## src/rtl/exception_unit.sv

```systemverilog
// Exception sequencer: picks the oldest faulting pipeline stage (or a pending
// external interrupt), pulses one cause to coprocessor 0, flushes, then waits for EXL.
module exception_unit (
    input  logic        clk,
    input  logic        reset,
    input  logic        if_addrl,
    input  logic        id_ri,
    input  logic        id_sys,
    input  logic        id_tr,
    input  logic        ex_ovf,
    input  logic        mem_addrs,
    input  logic        mem_addrl,
    input  logic [31:0] if_pc,
    input  logic [31:0] id_pc,
    input  logic [31:0] ex_pc,
    input  logic [31:0] mem_pc,
    input  logic [31:0] if_badaddr,
    input  logic [31:0] mem_badaddr,
    input  logic        irq,
    input  logic        exc_level,
    output logic        int_ext,
    output logic        int_tr,
    output logic        int_ovf,
    output logic        int_ri,
    output logic        int_sys,
    output logic        int_addrs,
    output logic        int_addrl,
    output logic [31:0] epc_out,
    output logic [31:0] badvaddr_out,
    output logic        flush,
    output logic        stall,
    output logic [15:0] exc_count
);

    // state  | meaning
    // IDLE   | watching sources; accepts one when exc_level is low
    // REPORT | one-cycle cause pulse, epc/badvaddr presented, pipeline stalled
    // FLUSH  | pipeline contents killed, still stalled
    // BUSY   | handler running; all sources ignored until exc_level drops
    typedef enum logic [1:0] {
        IDLE   = 2'd0,
        REPORT = 2'd1,
        FLUSH  = 2'd2,
        BUSY   = 2'd3
    } state_t;

    localparam logic [6:0] C_ADDRL = 7'b000_0001;
    localparam logic [6:0] C_ADDRS = 7'b000_0010;
    localparam logic [6:0] C_SYS   = 7'b000_0100;
    localparam logic [6:0] C_RI    = 7'b000_1000;
    localparam logic [6:0] C_OVF   = 7'b001_0000;
    localparam logic [6:0] C_TR    = 7'b010_0000;
    localparam logic [6:0] C_EXT   = 7'b100_0000;

    state_t      state;
    logic [6:0]  cause_q;
    logic [31:0] epc_q;
    logic [31:0] bad_q;
    logic [15:0] count_q;
    logic        flush_q;
    logic        stall_q;

    logic        irq_q;
    logic        irq_armed;
    logic        irq_pending;
    logic        irq_rise;

    logic [6:0]  sel_cause;
    logic [31:0] sel_epc;
    logic [31:0] sel_bad;
    logic        accept;
    logic        take_ext;

    // Oldest stage wins; the external interrupt is reported at the EX boundary.
    always_comb begin
        sel_cause = '0;
        sel_epc   = '0;
        sel_bad   = '0;
        if (mem_addrl) begin
            sel_cause = C_ADDRL;
            sel_epc   = mem_pc;
            sel_bad   = mem_badaddr;
        end else if (mem_addrs) begin
            sel_cause = C_ADDRS;
            sel_epc   = mem_pc;
            sel_bad   = mem_badaddr;
        end else if (ex_ovf) begin
            sel_cause = C_OVF;
            sel_epc   = ex_pc;
        end else if (id_ri) begin
            sel_cause = C_RI;
            sel_epc   = id_pc;
        end else if (id_sys) begin
            sel_cause = C_SYS;
            sel_epc   = id_pc;
        end else if (id_tr) begin
            sel_cause = C_TR;
            sel_epc   = id_pc;
        end else if (if_addrl) begin
            sel_cause = C_ADDRL;
            sel_epc   = if_pc;
            sel_bad   = if_badaddr;
        end else if (irq_pending) begin
            sel_cause = C_EXT;
            sel_epc   = ex_pc;
        end
    end

    assign accept   = (state == IDLE) && !exc_level && (sel_cause != '0);
    assign take_ext = accept && (sel_cause == C_EXT);

    // irq_armed masks the first sample after reset so a line already high is not an edge.
    assign irq_rise = irq_armed && irq && !irq_q;

    always_ff @(posedge clk or posedge reset) begin
        if (reset) begin
            irq_q       <= 1'b0;
            irq_armed   <= 1'b0;
            irq_pending <= 1'b0;
        end else begin
            irq_q       <= irq;
            irq_armed   <= 1'b1;
            irq_pending <= (irq_pending && !take_ext) || irq_rise;
        end
    end

    always_ff @(posedge clk or posedge reset) begin
        if (reset) begin
            state   <= IDLE;
            cause_q <= '0;
            epc_q   <= '0;
            bad_q   <= '0;
            count_q <= '0;
            flush_q <= 1'b0;
            stall_q <= 1'b0;
        end else begin
            case (state)
                IDLE: begin
                    cause_q <= '0;
                    flush_q <= 1'b0;
                    stall_q <= 1'b0;
                    if (accept) begin
                        state   <= REPORT;
                        cause_q <= sel_cause;
                        epc_q   <= sel_epc;
                        bad_q   <= sel_bad;
                        stall_q <= 1'b1;
                        count_q <= count_q + 16'd1;
                    end
                end
                REPORT: begin
                    state   <= FLUSH;
                    cause_q <= '0;
                    flush_q <= 1'b1;
                    stall_q <= 1'b1;
                end
                FLUSH: begin
                    state   <= BUSY;
                    cause_q <= '0;
                    flush_q <= 1'b0;
                    stall_q <= 1'b0;
                end
                BUSY: begin
                    cause_q <= '0;
                    flush_q <= 1'b0;
                    stall_q <= 1'b0;
                    if (!exc_level) begin
                        state <= IDLE;
                    end
                end
                default: begin
                    state   <= IDLE;
                    cause_q <= '0;
                    flush_q <= 1'b0;
                    stall_q <= 1'b0;
                end
            endcase
        end
    end

    assign int_addrl    = cause_q[0];
    assign int_addrs    = cause_q[1];
    assign int_sys      = cause_q[2];
    assign int_ri       = cause_q[3];
    assign int_ovf      = cause_q[4];
    assign int_tr       = cause_q[5];
    assign int_ext      = cause_q[6];
    assign epc_out      = epc_q;
    assign badvaddr_out = bad_q;
    assign flush        = flush_q;
    assign stall        = stall_q;
    assign exc_count    = count_q;

endmodule

```

## config.mk

```make
export PLATFORM = asap7
export DESIGN_NAME = exception_unit
export DESIGN_NICKNAME = d
export VERILOG_FILES = /design/src/rtl/exception_unit.sv
export SDC_FILE = /design/constraint.sdc
export NUM_CORES = 1
export LEC_CHECK = 0
export BUFFER_PORTS_ARGS = -buffer_cell BUFx2_ASAP7_75t_R
export CAP_MARGIN = 15
export CORE_MARGIN = 1
export CORE_UTILIZATION = 50
export CORNER = BC
export CTS_CLUSTER_DIAMETER = 20
export CTS_CLUSTER_SIZE = 28
export DETAILED_ROUTE_END_ITERATION = 12
export PLACE_DENSITY_LB_ADDON = 0.25
export SYNTH_ARGS = -nofsm -noshare
export SYNTH_HDL_FRONTEND = slang
export SYNTH_SLANG_ARGS = --single-unit
```

## constraint.sdc

```tcl
# times in ps, capacitances in fF
create_clock -name clk -period 505 [get_ports clk]
set_input_delay 75.75 -clock clk [delete_from_list [all_inputs] [get_ports clk]]
set_output_delay 75.75 -clock clk [all_outputs]
set_load 5 [all_outputs]
```

## asap7_excerpts/config.mk

```make
# Some lines of asap7/config.mk
# The design's config.mk overrides what is set with ?=.
export DONT_USE_CELLS          = *x1p*_ASAP7* *xp*_ASAP7*
export DONT_USE_CELLS          += SDF* ICG*
export IO_PLACER_H             ?= M4
export IO_PLACER_V             ?= M5
export PLACE_DENSITY ?= 0.60
export MIN_ROUTING_LAYER       ?= M2
export MIN_CLK_ROUTING_LAYER   ?= M4
export MAX_ROUTING_LAYER       ?= M7
```

## asap7_excerpts/tech.lef

```lef
# Some lines of asap7/lef/asap7_tech_1x_201209.lef
LAYER M2
  TYPE ROUTING ;
  DIRECTION HORIZONTAL ;
  WIDTH 0.018 ;
  PITCH 0.045 0.036 ;
END M2
LAYER M3
  TYPE ROUTING ;
  DIRECTION VERTICAL ;
  PITCH 0.036 ;
  WIDTH 0.018 ;
END M3
LAYER M4
  TYPE ROUTING ;
  DIRECTION HORIZONTAL ;
  PITCH 0.048 ;
  WIDTH 0.024 ;
END M4
LAYER M5
  TYPE ROUTING ;
  DIRECTION VERTICAL ;
  PITCH 0.048 ;
  WIDTH 0.024 ;
END M5
LAYER M6
  TYPE ROUTING ;
  DIRECTION HORIZONTAL ;
  PITCH 0.064 ;
  WIDTH 0.032 ;
END M6
LAYER M7
  TYPE ROUTING ;
  DIRECTION VERTICAL ;
  PITCH 0.064 ;
  WIDTH 0.032 ;
  TYPE ROUTING ;
  DIRECTION VERTICAL ;
END M7
# Some lines of asap7/lef/asap7sc7p5t_28_R_1x_220121a.lef
SITE asap7sc7p5t
  CLASS CORE ;
  SIZE 0.054 BY 0.270 ;
END asap7sc7p5t
```

## asap7_excerpts/setRC.tcl

```tcl
# Some lines of asap7/setRC.tcl
# Resistance in kohm and capacitance in fF, per um of wire. Final timing uses extracted values instead.
set_layer_rc -layer M2 -resistance 4.62311E-02 -capacitance 1.84542E-01
set_layer_rc -layer M3 -resistance 3.63251E-02 -capacitance 1.53955E-01
set_layer_rc -layer M4 -resistance 2.03083E-02 -capacitance 1.89434E-01
set_layer_rc -layer M5 -resistance 1.93005E-02 -capacitance 1.71593E-01
set_layer_rc -layer M6 -resistance 1.18619E-02 -capacitance 1.76146E-01
set_layer_rc -layer M7 -resistance 1.25311E-02 -capacitance 1.47030E-01
set_wire_rc -signal -resistance 3.23151E-02 -capacitance 1.73323E-01
set_wire_rc -clock -resistance 5.13971E-02 -capacitance 1.44549E-01
```

## asap7_excerpts/cells.lib

```liberty
/* An excerpt, not the whole library; the values are those that the flow read. It holds, for a
   selection of cell families, the type with the most total area after synthesis of the first run.
   Some cells of the worst setup path after synthesis of the first run are included. Some of that
   path's arcs have their delay table, with only the index points near the path's slews and loads.
   Where several tables fit an arc's edges, the slowest sets its delay; tables that set no delay on
   this path are left out. Units and nominal conditions, the same in each file, are given once.
   Other cells, attributes and tables are omitted. */
/* asap7/lib/NLDM/asap7sc7p5t_AO_RVT_FF_nldm_211120.lib.gz */
library (asap7sc7p5t_AO_RVT_FF_nldm_211120) {
  delay_model : table_lookup;
  capacitive_load_unit (1,ff);
  leakage_power_unit : "1pW";
  time_unit : "1ps";
  voltage_unit : "1V";
  nom_temperature : 0;
  nom_voltage : 0.77;
  operating_conditions (PVT_0P77V_0C) {
    process : 1;
    temperature : 0;
    voltage : 0.77;
  }
  cell (AO221x1_ASAP7_75t_R) {
    area : 0.1458;
    leakage_power () {
      value : 77.6341;
    }
    pin (Y) {
      direction : output;
      function : "(A1 * A2) + (B1 * B2) + (C)";
      max_capacitance : 46.08;
    }
    pin (A1) {
      direction : input;
      capacitance : 0.524398;
    }
    pin (A2) {
      direction : input;
      capacitance : 0.490212;
    }
    pin (B1) {
      direction : input;
      capacitance : 0.570435;
    }
    pin (B2) {
      direction : input;
      capacitance : 0.537586;
    }
    pin (C) {
      direction : input;
      capacitance : 0.534412;
    }
  }
}
/* asap7/lib/NLDM/asap7sc7p5t_INVBUF_RVT_FF_nldm_220122.lib.gz */
library (asap7sc7p5t_INVBUF_RVT_FF_nldm_211120) {
  lu_table_template (delay_template_7x7_x1) {
    variable_1 : input_net_transition;
    variable_2 : total_output_net_capacitance;
  }
  cell (BUFx3_ASAP7_75t_R) {
    area : 0.08748;
    pin (Y) {
      direction : output;
      function : "A";
      max_capacitance : 92.16;
      timing () {
        related_pin : "A";
        timing_sense : positive_unate;
        timing_type : combinational;
        cell_fall (delay_template_7x7_x1) {
          index_1 ("5, 10, 20");
          index_2 ("5.76, 11.52");
          values ( \
            "16.5021, 21.2998", \
            "18.1104, 22.91", \
            "21.196, 26.0084" \
          );
        }
      }
    }
    pin (A) {
      direction : input;
      capacitance : 0.693513;
    }
  }
  cell (INVx1_ASAP7_75t_R) {
    area : 0.04374;
    leakage_power () {
      value : 32.6162;
    }
    pin (Y) {
      direction : output;
      function : "!A";
      max_capacitance : 46.08;
    }
    pin (A) {
      direction : input;
      capacitance : 0.683716;
    }
  }
}
/* asap7/lib/NLDM/asap7sc7p5t_OA_RVT_FF_nldm_211120.lib.gz */
library (asap7sc7p5t_OA_RVT_FF_nldm_211120) {
  lu_table_template (delay_template_7x7_x1) {
    variable_1 : input_net_transition;
    variable_2 : total_output_net_capacitance;
  }
  cell (OA22x2_ASAP7_75t_R) {
    area : 0.1458;
    leakage_power () {
      value : 128.565;
    }
    pin (Y) {
      direction : output;
      function : "(A1 * B1) + (A1 * B2) + (A2 * B1) + (A2 * B2)";
      max_capacitance : 92.16;
      timing () {
        related_pin : "B2";
        timing_sense : positive_unate;
        timing_type : combinational;
        when : "(A1 * !A2 * !B1)";
        cell_rise (delay_template_7x7_x1) {
          index_1 ("5, 10");
          index_2 ("1.44, 2.88");
          values ( \
            "16.3775, 18.9267", \
            "17.3118, 19.8696" \
          );
        }
      }
    }
    pin (A1) {
      direction : input;
      capacitance : 0.610814;
    }
    pin (A2) {
      direction : input;
      capacitance : 0.649591;
    }
    pin (B1) {
      direction : input;
      capacitance : 0.563203;
    }
    pin (B2) {
      direction : input;
      capacitance : 0.618206;
    }
  }
}
/* asap7/lib/NLDM/asap7sc7p5t_SIMPLE_RVT_FF_nldm_211120.lib.gz */
library (asap7sc7p5t_SIMPLE_RVT_FF_nldm_250407) {
  lu_table_template (delay_template_7x7) {
    variable_1 : input_net_transition;
    variable_2 : total_output_net_capacitance;
  }
  cell (AND4x1_ASAP7_75t_R) {
    area : 0.10206;
    pin (Y) {
      direction : output;
      function : "(A * B * C * D)";
      max_capacitance : 46.08;
      timing () {
        related_pin : "D";
        timing_sense : positive_unate;
        timing_type : combinational;
        cell_rise (delay_template_7x7) {
          index_1 ("20, 40, 80");
          index_2 ("0.72, 1.44");
          values ( \
            "23.1777, 26.0617", \
            "24.6138, 27.5692", \
            "26.7493, 29.7651" \
          );
        }
      }
    }
    pin (A) {
      direction : input;
      capacitance : 0.65759;
    }
    pin (B) {
      direction : input;
      capacitance : 0.613859;
    }
    pin (C) {
      direction : input;
      capacitance : 0.612111;
    }
    pin (D) {
      direction : input;
      capacitance : 0.630056;
    }
  }
  cell (NOR3x1_ASAP7_75t_R) {
    area : 0.16038;
    pin (Y) {
      direction : output;
      function : "(!A * !B * !C)";
      max_capacitance : 46.08;
      timing () {
        related_pin : "B";
        timing_sense : negative_unate;
        timing_type : combinational;
        cell_rise (delay_template_7x7) {
          index_1 ("5, 10, 20, 40");
          index_2 ("2.88, 5.76");
          values ( \
            "13.9165, 21.4225", \
            "15.2188, 22.7375", \
            "17.5859, 25.1534", \
            "21.0276, 29.6446" \
          );
        }
      }
    }
    pin (A) {
      direction : input;
      capacitance : 1.43523;
    }
    pin (B) {
      direction : input;
      capacitance : 1.39649;
    }
    pin (C) {
      direction : input;
      capacitance : 1.3572;
    }
  }
}
/* asap7/lib/NLDM/asap7sc7p5t_SEQ_RVT_FF_nldm_220123.lib */
library (asap7sc7p5t_SEQ_RVT_FF_nldm_220123) {
  cell (DFFASRHQNx1_ASAP7_75t_R) {
    area : 0.37908;
    leakage_power () {
      value : 190.671;
    }
    pin (QN) {
      direction : output;
      function : "IQN";
      max_capacitance : 46.08;
    }
    pin (CLK) {
      direction : input;
      capacitance : 0.503152;
    }
    pin (D) {
      direction : input;
      capacitance : 0.623429;
    }
    pin (RESETN) {
      direction : input;
      capacitance : 0.802909;
    }
    pin (SETN) {
      direction : input;
      capacitance : 1.16446;
    }
    ff (IQN,IQNN) {
      clear : "!SETN";
      clocked_on : "CLK";
      next_state : "!D";
      preset : "!RESETN";
    }
  }
}
```

# Word level (Yosys, flattened, before mapping)
# Cells that the tools add are included.
# classes
muxes	31
n_addsub	1
n_reduce_logical	17
eq_ne	6
# op_table
op	n
32-bit two-way mux	15
7-bit two-way mux	9
16-bit by 1-bit adder with 16-bit output, second input constant	1
7-bit one-hot mux with 2 select lines	1
2-bit one-hot mux with 4 select lines	1
7-bit == test, second input constant	1
7-bit nonzero test	1
1-bit logical AND	6
3-bit OR reduction	2
2-bit == test, second input constant	2
2-bit two-way mux	2
2-bit inequality test, second input constant	2
2-bit AND reduction	2
1-bit zero test	3
1-bit one-hot mux with 3 select lines	1
2-bit by 1-bit == test with 1-bit output, second input constant	1
2-bit zero test	1
1-bit one-hot mux with 2 select lines	1
2-bit OR reduction	1
1-bit logical OR	1
1-bit two-way mux	1
# totals
output_inout_bits	89
word_cells	65
register_bits	94

# Longest topological paths before layout
# Gate-level depths: netlist of the first run.
# logic_depth
depth_word	14
mapped_depth	7

# Least setup slack after synthesis of the first run
# Ideal clock, no wire load.
# synth_timing
path_type	input to register
startpoint	input port ex_ovf
endpoint	register epc_q[0], in the netlist epc_out[0]
setup_slack_ps	284.4
stages	7
t_required_ps	490.3
setup_time_ps	14.7
arrival_time_ps	205.9
path_cell_list	BUFx3 -> NOR3x1 -> AND4x1 -> BUFx3 -> BUFx2 -> OR4x1 -> OA22x2
# synth_via
elab_chain_cells	6
elab_cells_between_ends	9
classes_between	mux (6); reduce/logical (3)
# synth_rtl
element	line_no	rtl
from (decl)	10	input logic ex_ovf,
7-bit two-way mux	87	end else if (ex_ovf) begin
7-bit two-way mux	83	end else if (mem_addrs) begin
7-bit two-way mux	79	if (mem_addrl) begin
7-bit nonzero test	109	assign accept = (state == IDLE) && !exc_level && (sel_cause != '0);
1-bit logical AND	109	
2-bit AND reduction (no line)	n/a	
to (signal assigned)	145	epc_q <= sel_epc;
to (decl)	57	logic [31:0] epc_q;
# Several ways; a longest one is shown, not always the timed one.
# A chain may end at the register's enable or synchronous reset.

# Worst setup path after layout of the first run
# Same ends and word-level chain as after synthesis.

# Use of the excerpt's cells after synthesis of the first run
# synth_cells_by_type
lib_cell	n	area_um2
DFFASRHQNx1	94	35.634
AO221x1	32	4.666
OA22x2	32	4.666
INVx1	98	4.287
BUFx3	5	0.437
NOR3x1	2	0.321
AND4x1	3	0.306
other types (23)	345	34.103
all cells	611	84.418

# Cell delays on the worst setup path before layout of the first run
# Ideal clock, no wire load.
# synth_path_start
path_type	input to register
port_arrival_ps	75.8
# synth_path_arcs
lib_cell	pins	edge_in_out	input_transition_ps	fanout	load_cap_fF	arc_delay_ps	t_out_ps
BUFx3	A->Y	fall->fall	0.0	9	6.26	15.3	91.1
NOR3x1	B->Y	fall->rise	13.5	6	3.52	17.7	108.8
AND4x1	D->Y	rise->rise	26.8	2	1.27	25.9	134.7
BUFx3	A->Y	rise->rise	14.1	10	5.66	18.7	153.4
BUFx2	A->Y	rise->rise	14.6	10	6.50	23.0	176.4
OR4x1	B->Y	rise->rise	22.2	1	0.62	14.3	190.7
OA22x2	B2->Y	rise->rise	6.7	1	0.62	15.2	205.9
# synth_capture
arrival_time_ps	205.9
t_required_ps	490.3
setup_slack_ps	284.4

==> run_results.csv, run 1 <==
group,metric,value,unit
yosys,yosys.area.top_type,"DFFASRHQNx1",
grt,track_usage,0.125,
yosys,synth.most_common_cell,"INVx1",
placement,gp_congestion,0.577,
floorplan,num_io_pins,292,
floorplan,start_util,0.513,
worst_setup_path,cp_num_buf_inv,2,
power_and_ir_drop,p_leak,53.2,nW
clock_tree,ctsHoldBuffers,0,
worst_setup_path,cp_max_fo,38,
final_layout,diodes,0,
timing,tightestPinTransition,203,ps
yosys,postSynthAreaPerCell,0.138,µm²
floorplan,die_w,15.0,µm
route,firstDrtPassIters,5,
route,drc,0,
worst_setup_path,worstSetupPathType,"input port to flip-flop",
final_layout,drive_gt1_frac,0.490,
clock_tree,cts_tree,"built",
min_path,hp-class,"input port to flip-flop",
clock_tree,cts.clk_slew.worst_paths,21,ps
yosys,ys_ff_latch,94,
run,maxCapViolCount,0,
route,drt-initial-drc-count,368,
yosys,synth_cells,611,
clock_tree,clock_sinks,94,
yosys,synth_top_area_share,0.422,
timing,worst_clock_skew,2.85,ps
timing,fmax,3450,MHz
final_layout,post-route-cell-area,110,µm²
placement,pre_cts_slack,166,ps
timing,tns,0,ps
yosys,synthTopCellsByArea,"DFFASRHQNx1, AO221x1, OA22x2",
worst_setup_path,max_stage_delay,86,ps
grt,grt_overflow_total,0,
placement,dpl-instance-area,108,µm²
placement,dp.final_hpwl,1.70,mm
route,totalWireLength,2.34,mm
clock_tree,postCtsSetupBuffers,0,
timing,fin_crit,290,ps
floorplan,rows,47,
worst_setup_path,slowest_stage,"AND4x1",
clock_tree,htreeDepth,3,
floorplan,die-area,225,µm²
floorplan,core,164,µm²
yosys,yosys_warnings,1,
clock_tree,clock_latency,48,ps
worst_setup_path,critPathTopFamily,"simple AND/OR/NAND/NOR gates",
timing,drv_slew,0,
route,ant_nets,0,
route,vias,7759,
route,routed_via_density,7.38,
final_layout,final_util,0.670,
worst_setup_path,end_kind,"flip-flop",
yosys,synth_cell_types,30,
clock_tree,clockBufferDepth,2,
clock_tree,post_cts_resized,0,
final_layout,nNetsFinal,1156,
timing,setup_viol,0,
timing,fin_crit_sh,0.574,
grt,grt_max_degree,69,
yosys,seq_area_frac_synth,0.422,
final_layout,fillers,957,
floorplan,die-height,15.0,µm
worst_setup_path,crit_required,550,ps
timing,hold_violations,0,
power_and_ir_drop,pwr_density_cell,13000,mW/mm²
worst_setup_path,cp-start-kind,"input port",
yosys,synth.cells.most_frequent,"INVx1, DFFASRHQNx1, BUFx2",
placement,port_buffers,291,
power_and_ir_drop,fin_total_pwr,0.00143,W
yosys,synth_ff_type,"DFFASRHQNx1",
timing,slew_headroom,0.366,
status,outcome,"completed",
yosys,async_flop_share,1.00,
grt,grt_pass1_wl,3.62,mm
timing,fin_ws,215,ps
timing,rsz0062_at_grt,"false",
grt,grt_pass1_vias,7404,
clock_tree,clock-root-buffer,"BUFx4",
power_and_ir_drop,ir_drop,3.02,mV
route,routedWlPerCell,2.22,µm
worst_setup_path,worstPathArrival,335,ps
final_layout,syn_to_final_growth,30.4,%
clock_tree,cts_buffers,9,
yosys,synth_area,84.4,µm²
worst_setup_path,path_cells,"BUFx2, NOR3x1, AND4x1, BUFx3, OR4x1, OA22x2",
==> final timing paths <==
path,start,to,slack (ps),cells after the start
min,irq,irq_q,25,1
max,ex_ovf,epc_out[0],215,6
min reg2reg,irq_armed,irq_pending,44,2
max reg2reg,irq_pending,epc_out[0],258,4
max in group asynchronous,reset,badvaddr_out[1],337,3
min in group asynchronous,reset,badvaddr_out[29],61,2
==> flip-flops by register name (all words and copies together), names as in the netlist <==
register      cells
badvaddr_out     32
epc_out          32
exc_count        16
cause_q           7
state             2
flush             1
irq_armed         1
irq_pending       1
irq_q             1
stall             1
==> per-stage QoR <==
| step | std cells | hold WS (ps) |
|---|---|---|
| 2_1_floorplan | 705 | 42.1 |
| 4_1_cts | 1052 | 23.1 |
| 3_5_place_dp | 1036 | 44.4 |
| 6_report | 1052 | 24.6 |
| 5_1_grt | 1052 | 21.1 |
| 3_3_place_gp | 1036 | 43.0 |
==> where the power goes <==
part | total (W) | switching (W) | internal (W)
clock | 0.000172 | 0.0000992 | 0.0000726
sequential | 0.000493 | 0.0000467 | 0.000446
combinational | 0.000764 | 0.000423 | 0.000341
total | 0.00143 | 0.000569 | 0.000860
==> cells by family (layout without fill, tap and decap cells) <==
group | after synthesis | count (layout) | share of synthesized area
AOI/OAI and AO/OA | 197 | 197 | 0.277
buffers and inverters | 159 | 412 | 0.107
and+or+nand+nor | 144 | 144 | 0.163
DFF | 94 | 94 | 0.422
xor gates and xnor gates | 16 | 16 | 0.0304
other | 1 | 95 | 0.000518
==> metal layers <==
layer / routed length [µm] / GRT usage / vias up / part of all wire
M6: 0 / 0 / 0 / 0
M3: 1050 / 0.234 / 750 / 0.45
M2: 727 / 0.259 / 4006 / 0.31
M1: - / - / 2813 / -
M4: 354 / 0.0561 / 190 / 0.15
M5: 202 / 0.0691 / 0 / 0.087
M7: 0 / 0 / - / 0
==> cell usage in the layout (no fill, tap or decap), types with 33 or more instances in the layout <==
master / Yosys / final
AND3x1: 36 / 36
DFFASRHQNx1: 94 / 94
AO21x1: 33 / 33
BUFx2: 52 / 292
INVx1: 98 / 97
OR4x1: 42 / 42
OA21x2: 33 / 33
TIEHIx1: 1 / 95
AND2x2: 35 / 35
==> area by class of cell <==
type,instances,area [µm²],area share
clock buffer,12,1.40,0.0127
clock inverter,4,0.350,0.00318
inverter,98,4.30,0.0391
multi-input combinational,357,39.7,0.361
sequential,94,35.6,0.324
tap,94,2.74,0.0249
tie,95,4.16,0.0377
timing repair buffer,298,21.8,0.198
Power figures use the tool's default switching activity.
==> run 2, diff against run 1 <==
- CORE_UTILIZATION: 50 -> 45
- clock period: 505 -> 245 ps (I/O delays scaled with it)
==> run 2 against run 1 <==
Final cell count increased by 2.1%. Cell area increased by 1.6%. Core utilization decreased by 6.3 points. Critical path type is now flip-flop to flip-flop. Largest cell class unchanged.
==> run_results.csv, run 2 (synthesis results as in run 1) <==
group,metric,value,unit
status,outcome,"completed",
timing,setup_viol,0,
floorplan,start_util,0.458,
worst_setup_path,critPathTopFamily,"simple AND/OR/NAND/NOR gates",
power_and_ir_drop,p_clk_frac,0.110,
timing,drv_slew,0,
clock_tree,cts_tree,"built",
worst_setup_path,r2r_cells,5,
timing,rsz0062_at_grt,"false",
timing,tns,0,ps
final_layout,drive_gt1_frac,0.498,
timing,slew_headroom,0.723,
grt,track_usage,0.117,
clock_tree,cts_buffers,9,
min_path,hp-class,"input port to async pin",
power_and_ir_drop,ir_drop,6.82,mV
route,totalWireLength,2.41,mm
worst_setup_path,max_stage_delay,55,ps
worst_setup_path,ff2ff_setup_slack,46,ps
route,drt-initial-drc-count,281,
route,routed_via_density,7.14,
final_layout,post-route-cell-area,112,µm²
worst_setup_path,cp_num_buf_inv,1,
placement,dpl-instance-area,110,µm²
clock_tree,htreeDepth,3,
timing,fin_crit_sh,0.811,
final_layout,syn_to_final_growth,32.6,%
floorplan,num_io_pins,292,
worst_setup_path,crit_required,289,ps
worst_setup_path,worstSetupPathType,"flip-flop to flip-flop",
power_and_ir_drop,pwr_density_cell,26100,mW/mm²
worst_setup_path,cp_max_fo,20,
grt,grt_overflow_total,0,
floorplan,die-height,15.7,µm
worst_setup_path,timing.rr.end,"epc_out[8]",
route,drc,0,
power_and_ir_drop,p_sw_frac,0.399,
power_and_ir_drop,switchingPower,0.00117,W
placement,port_buffers,291,
timing,fin_ws,46.4,ps
worst_setup_path,slowest_stage,"DFFASRHQNx1",
placement,dp.cells,1055,
route,firstDrtPassIters,4,
grt,grt_max_degree,69,
clock_tree,clock_latency,48,ps
power_and_ir_drop,p_leak,55.0,nW
placement,gp_congestion,0.560,
worst_setup_path,end_kind,"flip-flop",
power_and_ir_drop,p_comb_frac,0.543,
final_layout,diodes,0,
grt,grt_pass1_vias,7335,
route,routedWlPerCell,2.24,µm
clock_tree,clock-root-buffer,"BUFx4",
run,maxCapViolCount,0,
floorplan,rows,50,
floorplan,die-area,246,µm²
final_layout,final_cell_mix,"BUFx2, INVx1, TIEHIx1",
timing,worst_clock_skew,2.87,ps
final_layout,layout_commonest_cell,"BUFx2",
placement,dp.final_hpwl,1.78,mm
worst_setup_path,worstPathArrival,243,ps
timing,whs,2.90,ps
route,ant_nets,0,
clock_tree,clock_sinks,94,
grt,grt_pass1_wl,3.68,mm
final_layout,nNetsFinal,1174,
timing,tightestPinTransition,88.5,ps
placement,pre_cts_slack,33.2,ps
worst_setup_path,cp-start-kind,"flip-flop",
timing,hold_violations,0,
final_layout,final_cells,1074,
route,vias,7664,
clock_tree,clockBufferDepth,2,
clock_tree,post_cts_resized,0,
worst_setup_path,path_cells,"NAND2x1, OR2x2, BUFx3, OR4x1, OA22x2",
timing,fmax,5040,MHz
worst_setup_path,rr_startpoint,"state[1]",
clock_tree,cts.clk_slew.worst_paths,21,ps
floorplan,core,184,µm²
power_and_ir_drop,p_int,0.00176,W
floorplan,die_w,15.7,µm
power_and_ir_drop,pwr-share-seq,0.348,
timing,fin_crit,199,ps
## run 2: cell types whose count changed in the layout (fill, tap and decap cells not counted), sizes merged
cell	delta
BUF	+17
INV	-1
## run 2: worst reg2reg max path, stage delays in order (launching register included)
cell	delay, ps
DFFASRHQNx1	55
NAND2x1	14
OR2x2	35
BUFx3	34
OR4x1	38
OA22x2	19
## run 2: power by group through the flow
stage / Combinational [W] / Sequential, W / Clock, W
4_1_cts: 0.00159 / 0.00102 / 0.000325
3_3_place_gp: 0.00158 / 0.00103 / 0
2_1_floorplan: 0.00117 / 0.00103 / 0
3_5_place_dp: 0.00159 / 0.00104 / 0
6_report: 0.00159 / 0.00102 / 0.000322
5_1_grt: 0.00165 / 0.00103 / 0.000340
## run 2: per-layer routing
metal,routed length (µm),track usage,vias to the layer above
M6,0,0,0
M1,-,-,2847
M4,340,0.0523,176
M2,786,0.243,3978
M3,1110,0.229,663
M7,0,0,-
M5,167,0.0497,0
## run 2: cell type report
cell class                      instances  area (µm²)
Fill cell                            1088        72.5
Multi-Input combinational cell        357        39.7
Sequential cell                        94        35.6
Timing Repair Buffer                  316        23.7
Inverter                               98        4.30
Tie cell                               95        4.16
Tap cell                              100        2.92
Clock buffer                           11        1.22
Clock inverter                          3       0.248
## run 2: worst max-delay path by stage
stage	startpoint	endpoint	slack, ps	depth (start not counted)
2_1_floorplan	reset	badvaddr_out[0]	36	1
3_3_place_gp	id_sys	badvaddr_out[10]	34	6
3_5_place_dp	id_sys	badvaddr_out[19]	33	6
4_1_cts	state[1]	exc_count[2]	50	5
5_1_grt	state[1]	epc_out[17]	42	5
6_report	state[1]	epc_out[8]	46	5
## run 2: what timing repair did
action / 4_1_cts / 5_1_grt
setup buffers: 0 / 0
hold endpoints to repair: 2 / 2
hold buffers: 3 / 2
## run 2: through the flow
step,total power (W),util
finish,0.00293,0.607
global route,0.00301,0.607
CTS,0.00294,0.606
detailed placement,0.00263,0.597
global placement,0.00261,0.597
floorplan,0.00220,-
==> run 3, diff against run 2 <==
- clock period: 245 -> 160 ps (I/O delays scaled with it)
==> run 3 against run 2 <==
The flow now finishes with violations (setup timing). Routed wire length grew 10%. Hold slack worse by 1.3 ps. Register-to-register slack got worse by 62 ps. Clock power increased by 70%. Worst setup slack got worse by 62 ps. Global-route usage grew 0.96 points.
==> run_results.csv, run 3 (synthesis results as in run 1) <==
group,metric,value,unit
status,outcome,"finished, violations left",
status,violations,"setup timing",
floorplan,core,184,µm²
worst_setup_path,end_kind,"flip-flop",
route,routedWlPerCell,2.22,µm
route,wl_m2,835,µm
clock_tree,clock-root-buffer,"BUFx4",
worst_setup_path,cp_max_fo,6,
grt,grt_max_degree,35,
worst_setup_path,cp-start-kind,"flip-flop",
placement,port_buffers,291,
final_layout,nNetsFinal,1294,
final_layout,diodes,0,
worst_setup_path,rr_startpoint,"irq_pending",
timing,tightestPinTransition,73.1,ps
timing,fmax,5710,MHz
timing,fin_ws,-15.1,ps
clock_tree,cts_buffers,9,
timing,fin_crit_sh,1.09,
clock_tree,clock_latency,50,ps
power_and_ir_drop,ir_drop,10.2,mV
grt,grt_pass1_vias,8044,
floorplan,num_io_pins,292,
final_layout,final_cell_mix,"BUFx2, TIEHIx1, DFFASRHQNx1",
route,m4_length,376,µm
worst_setup_path,crit_required,198,ps
clock_tree,clock_sinks,94,
worst_setup_path,worstPathArrival,213,ps
route,ant_nets,0,
worst_setup_path,cp_num_buf_inv,2,
route,drt-initial-drc-count,257,
final_layout,syn_to_final_growth,49.1,%
route,totalWireLength,2.66,mm
worst_setup_path,max_stage_delay,46,ps
clock_tree,cts.clk_slew.worst_paths,22,ps
clock_tree,clockBufferDepth,2,
placement,gp_congestion,0.577,
timing,fin_crit,175,ps
worst_setup_path,critPathLaunch,"irq_pending",
floorplan,die-area,246,µm²
final_layout,post-route-cell-area,126,µm²
timing,hold_violations,0,
route,drc,0,
timing,drv_slew,0,
final_layout,final_util,0.683,
worst_setup_path,path_cells,"BUFx3, AND4x2, BUFx6f, OR5x1, XNOR2x2",
final_layout,layout_commonest_cell,"BUFx2",
power_and_ir_drop,p_leak,69.0,nW
floorplan,die_w,15.7,µm
placement,dpl-instance-area,115,µm²
route,highest_layer,"M5",
power_and_ir_drop,fin_total_pwr,0.00488,W
placement,dp.final_hpwl,1.90,mm
run,maxCapViolCount,0,
timing,slew_headroom,0.772,
route,m3_length,1.25,mm
grt,track_usage,0.126,
min_path,hp-start,"mem_badaddr[23]",
floorplan,die-height,15.7,µm
final_layout,fillers,981,
route,routed_via_density,7.05,
clock_tree,htreeDepth,3,
worst_setup_path,worstSetupPathType,"flip-flop to flip-flop",
route,firstDrtPassIters,4,
power_and_ir_drop,pwr_density_cell,38800,mW/mm²
worst_setup_path,slowest_stage,"DFFASRHQNx1",
grt,grt_overflow_total,0,
min_path,hp-class,"input port to flip-flop",
worst_setup_path,ff2ff_setup_slack,-15,ps
route,vias,8427,
timing,worst_clock_skew,3.04,ps
timing,whs,1.63,ps
grt,grt_pass1_wl,3.99,mm
floorplan,rows,50,
worst_setup_path,critPathTopFamily,"simple AND/OR/NAND/NOR gates",
floorplan,start_util,0.458,
clock_tree,cts_tree,"built",
timing,rsz0062_at_grt,"true",
timing,setup_viol,89,
final_layout,drive_gt1_frac,0.568,
==> run 3: cell count changes in the layout (fill, tap and decap cells not counted), moves of 4 or more <==
cell and change:
BUFx12f +4, BUFx6f +34, BUFx3 +42, BUFx2 +37, INVx3 +7, INVx1 -10
==> run 3: worst min-delay path, stage by stage <==
cell	delay, ps
BUFx2	10
AO32x1	14
OA21x2	16
==> run 3: layer usage <==
layer	up-vias	GRT usage
M6	0	0
M1	3088	-
M7	-	0
M5	0	0.0585
M4	188	0.0518
M3	790	0.251
M2	4361	0.259
==> run 3: worst paths after layout <==
kind | endpoint | depth (start not counted)
worst max-delay path | exc_count[12] | 5
worst min-delay path | badvaddr_out[23] | 3
worst max register to register | exc_count[12] | 5
worst min register to register | irq_pending | 2
max in group asynchronous | epc_out[12] | 5
min in group asynchronous | badvaddr_out[25] | 4
==> run 3: cell type report <==
type	count	area, µm²	share of cell area
clock buffer	11	1.27	0.0101
clock inverter	5	0.700	0.00556
inverter	98	4.56	0.0362
multi-input combinational	357	40.2	0.320
sequential	94	35.6	0.283
tap	100	2.92	0.0232
tie	95	4.16	0.0330
timing repair buffer	436	36.4	0.289
==> run 3: what timing repair did <==
item | in CTS | in global routing
hold buffers | 37 | 16
gates cloned | 7 | 4
setup buffers | 12 | 6
setup endpoints to repair | 92 | 96
gates resized for setup | 70 | 23
endpoints found under the hold margin | 50 | 16
pin swaps | 17 | 36
==> run 3: report_power, final <==
part           switching, W  internal (W)  leakage (nW)  total (W)
registers          0.000128       0.00141          11.2    0.00154
logic               0.00146       0.00134          56.4    0.00280
clock network      0.000332      0.000216          1.38   0.000548
==> run 3: through the flow <==
step	instances	worst slack (ps)	setup TNS, ps
after floorplan	705	-20.1	-385
after global placement	1098	-27.5	-1542
after detailed placement	1098	-29.5	-1619
after CTS	1170	-15.0	-884
after global routing	1196	-19.2	-1323
final	1196	-15.1	-882
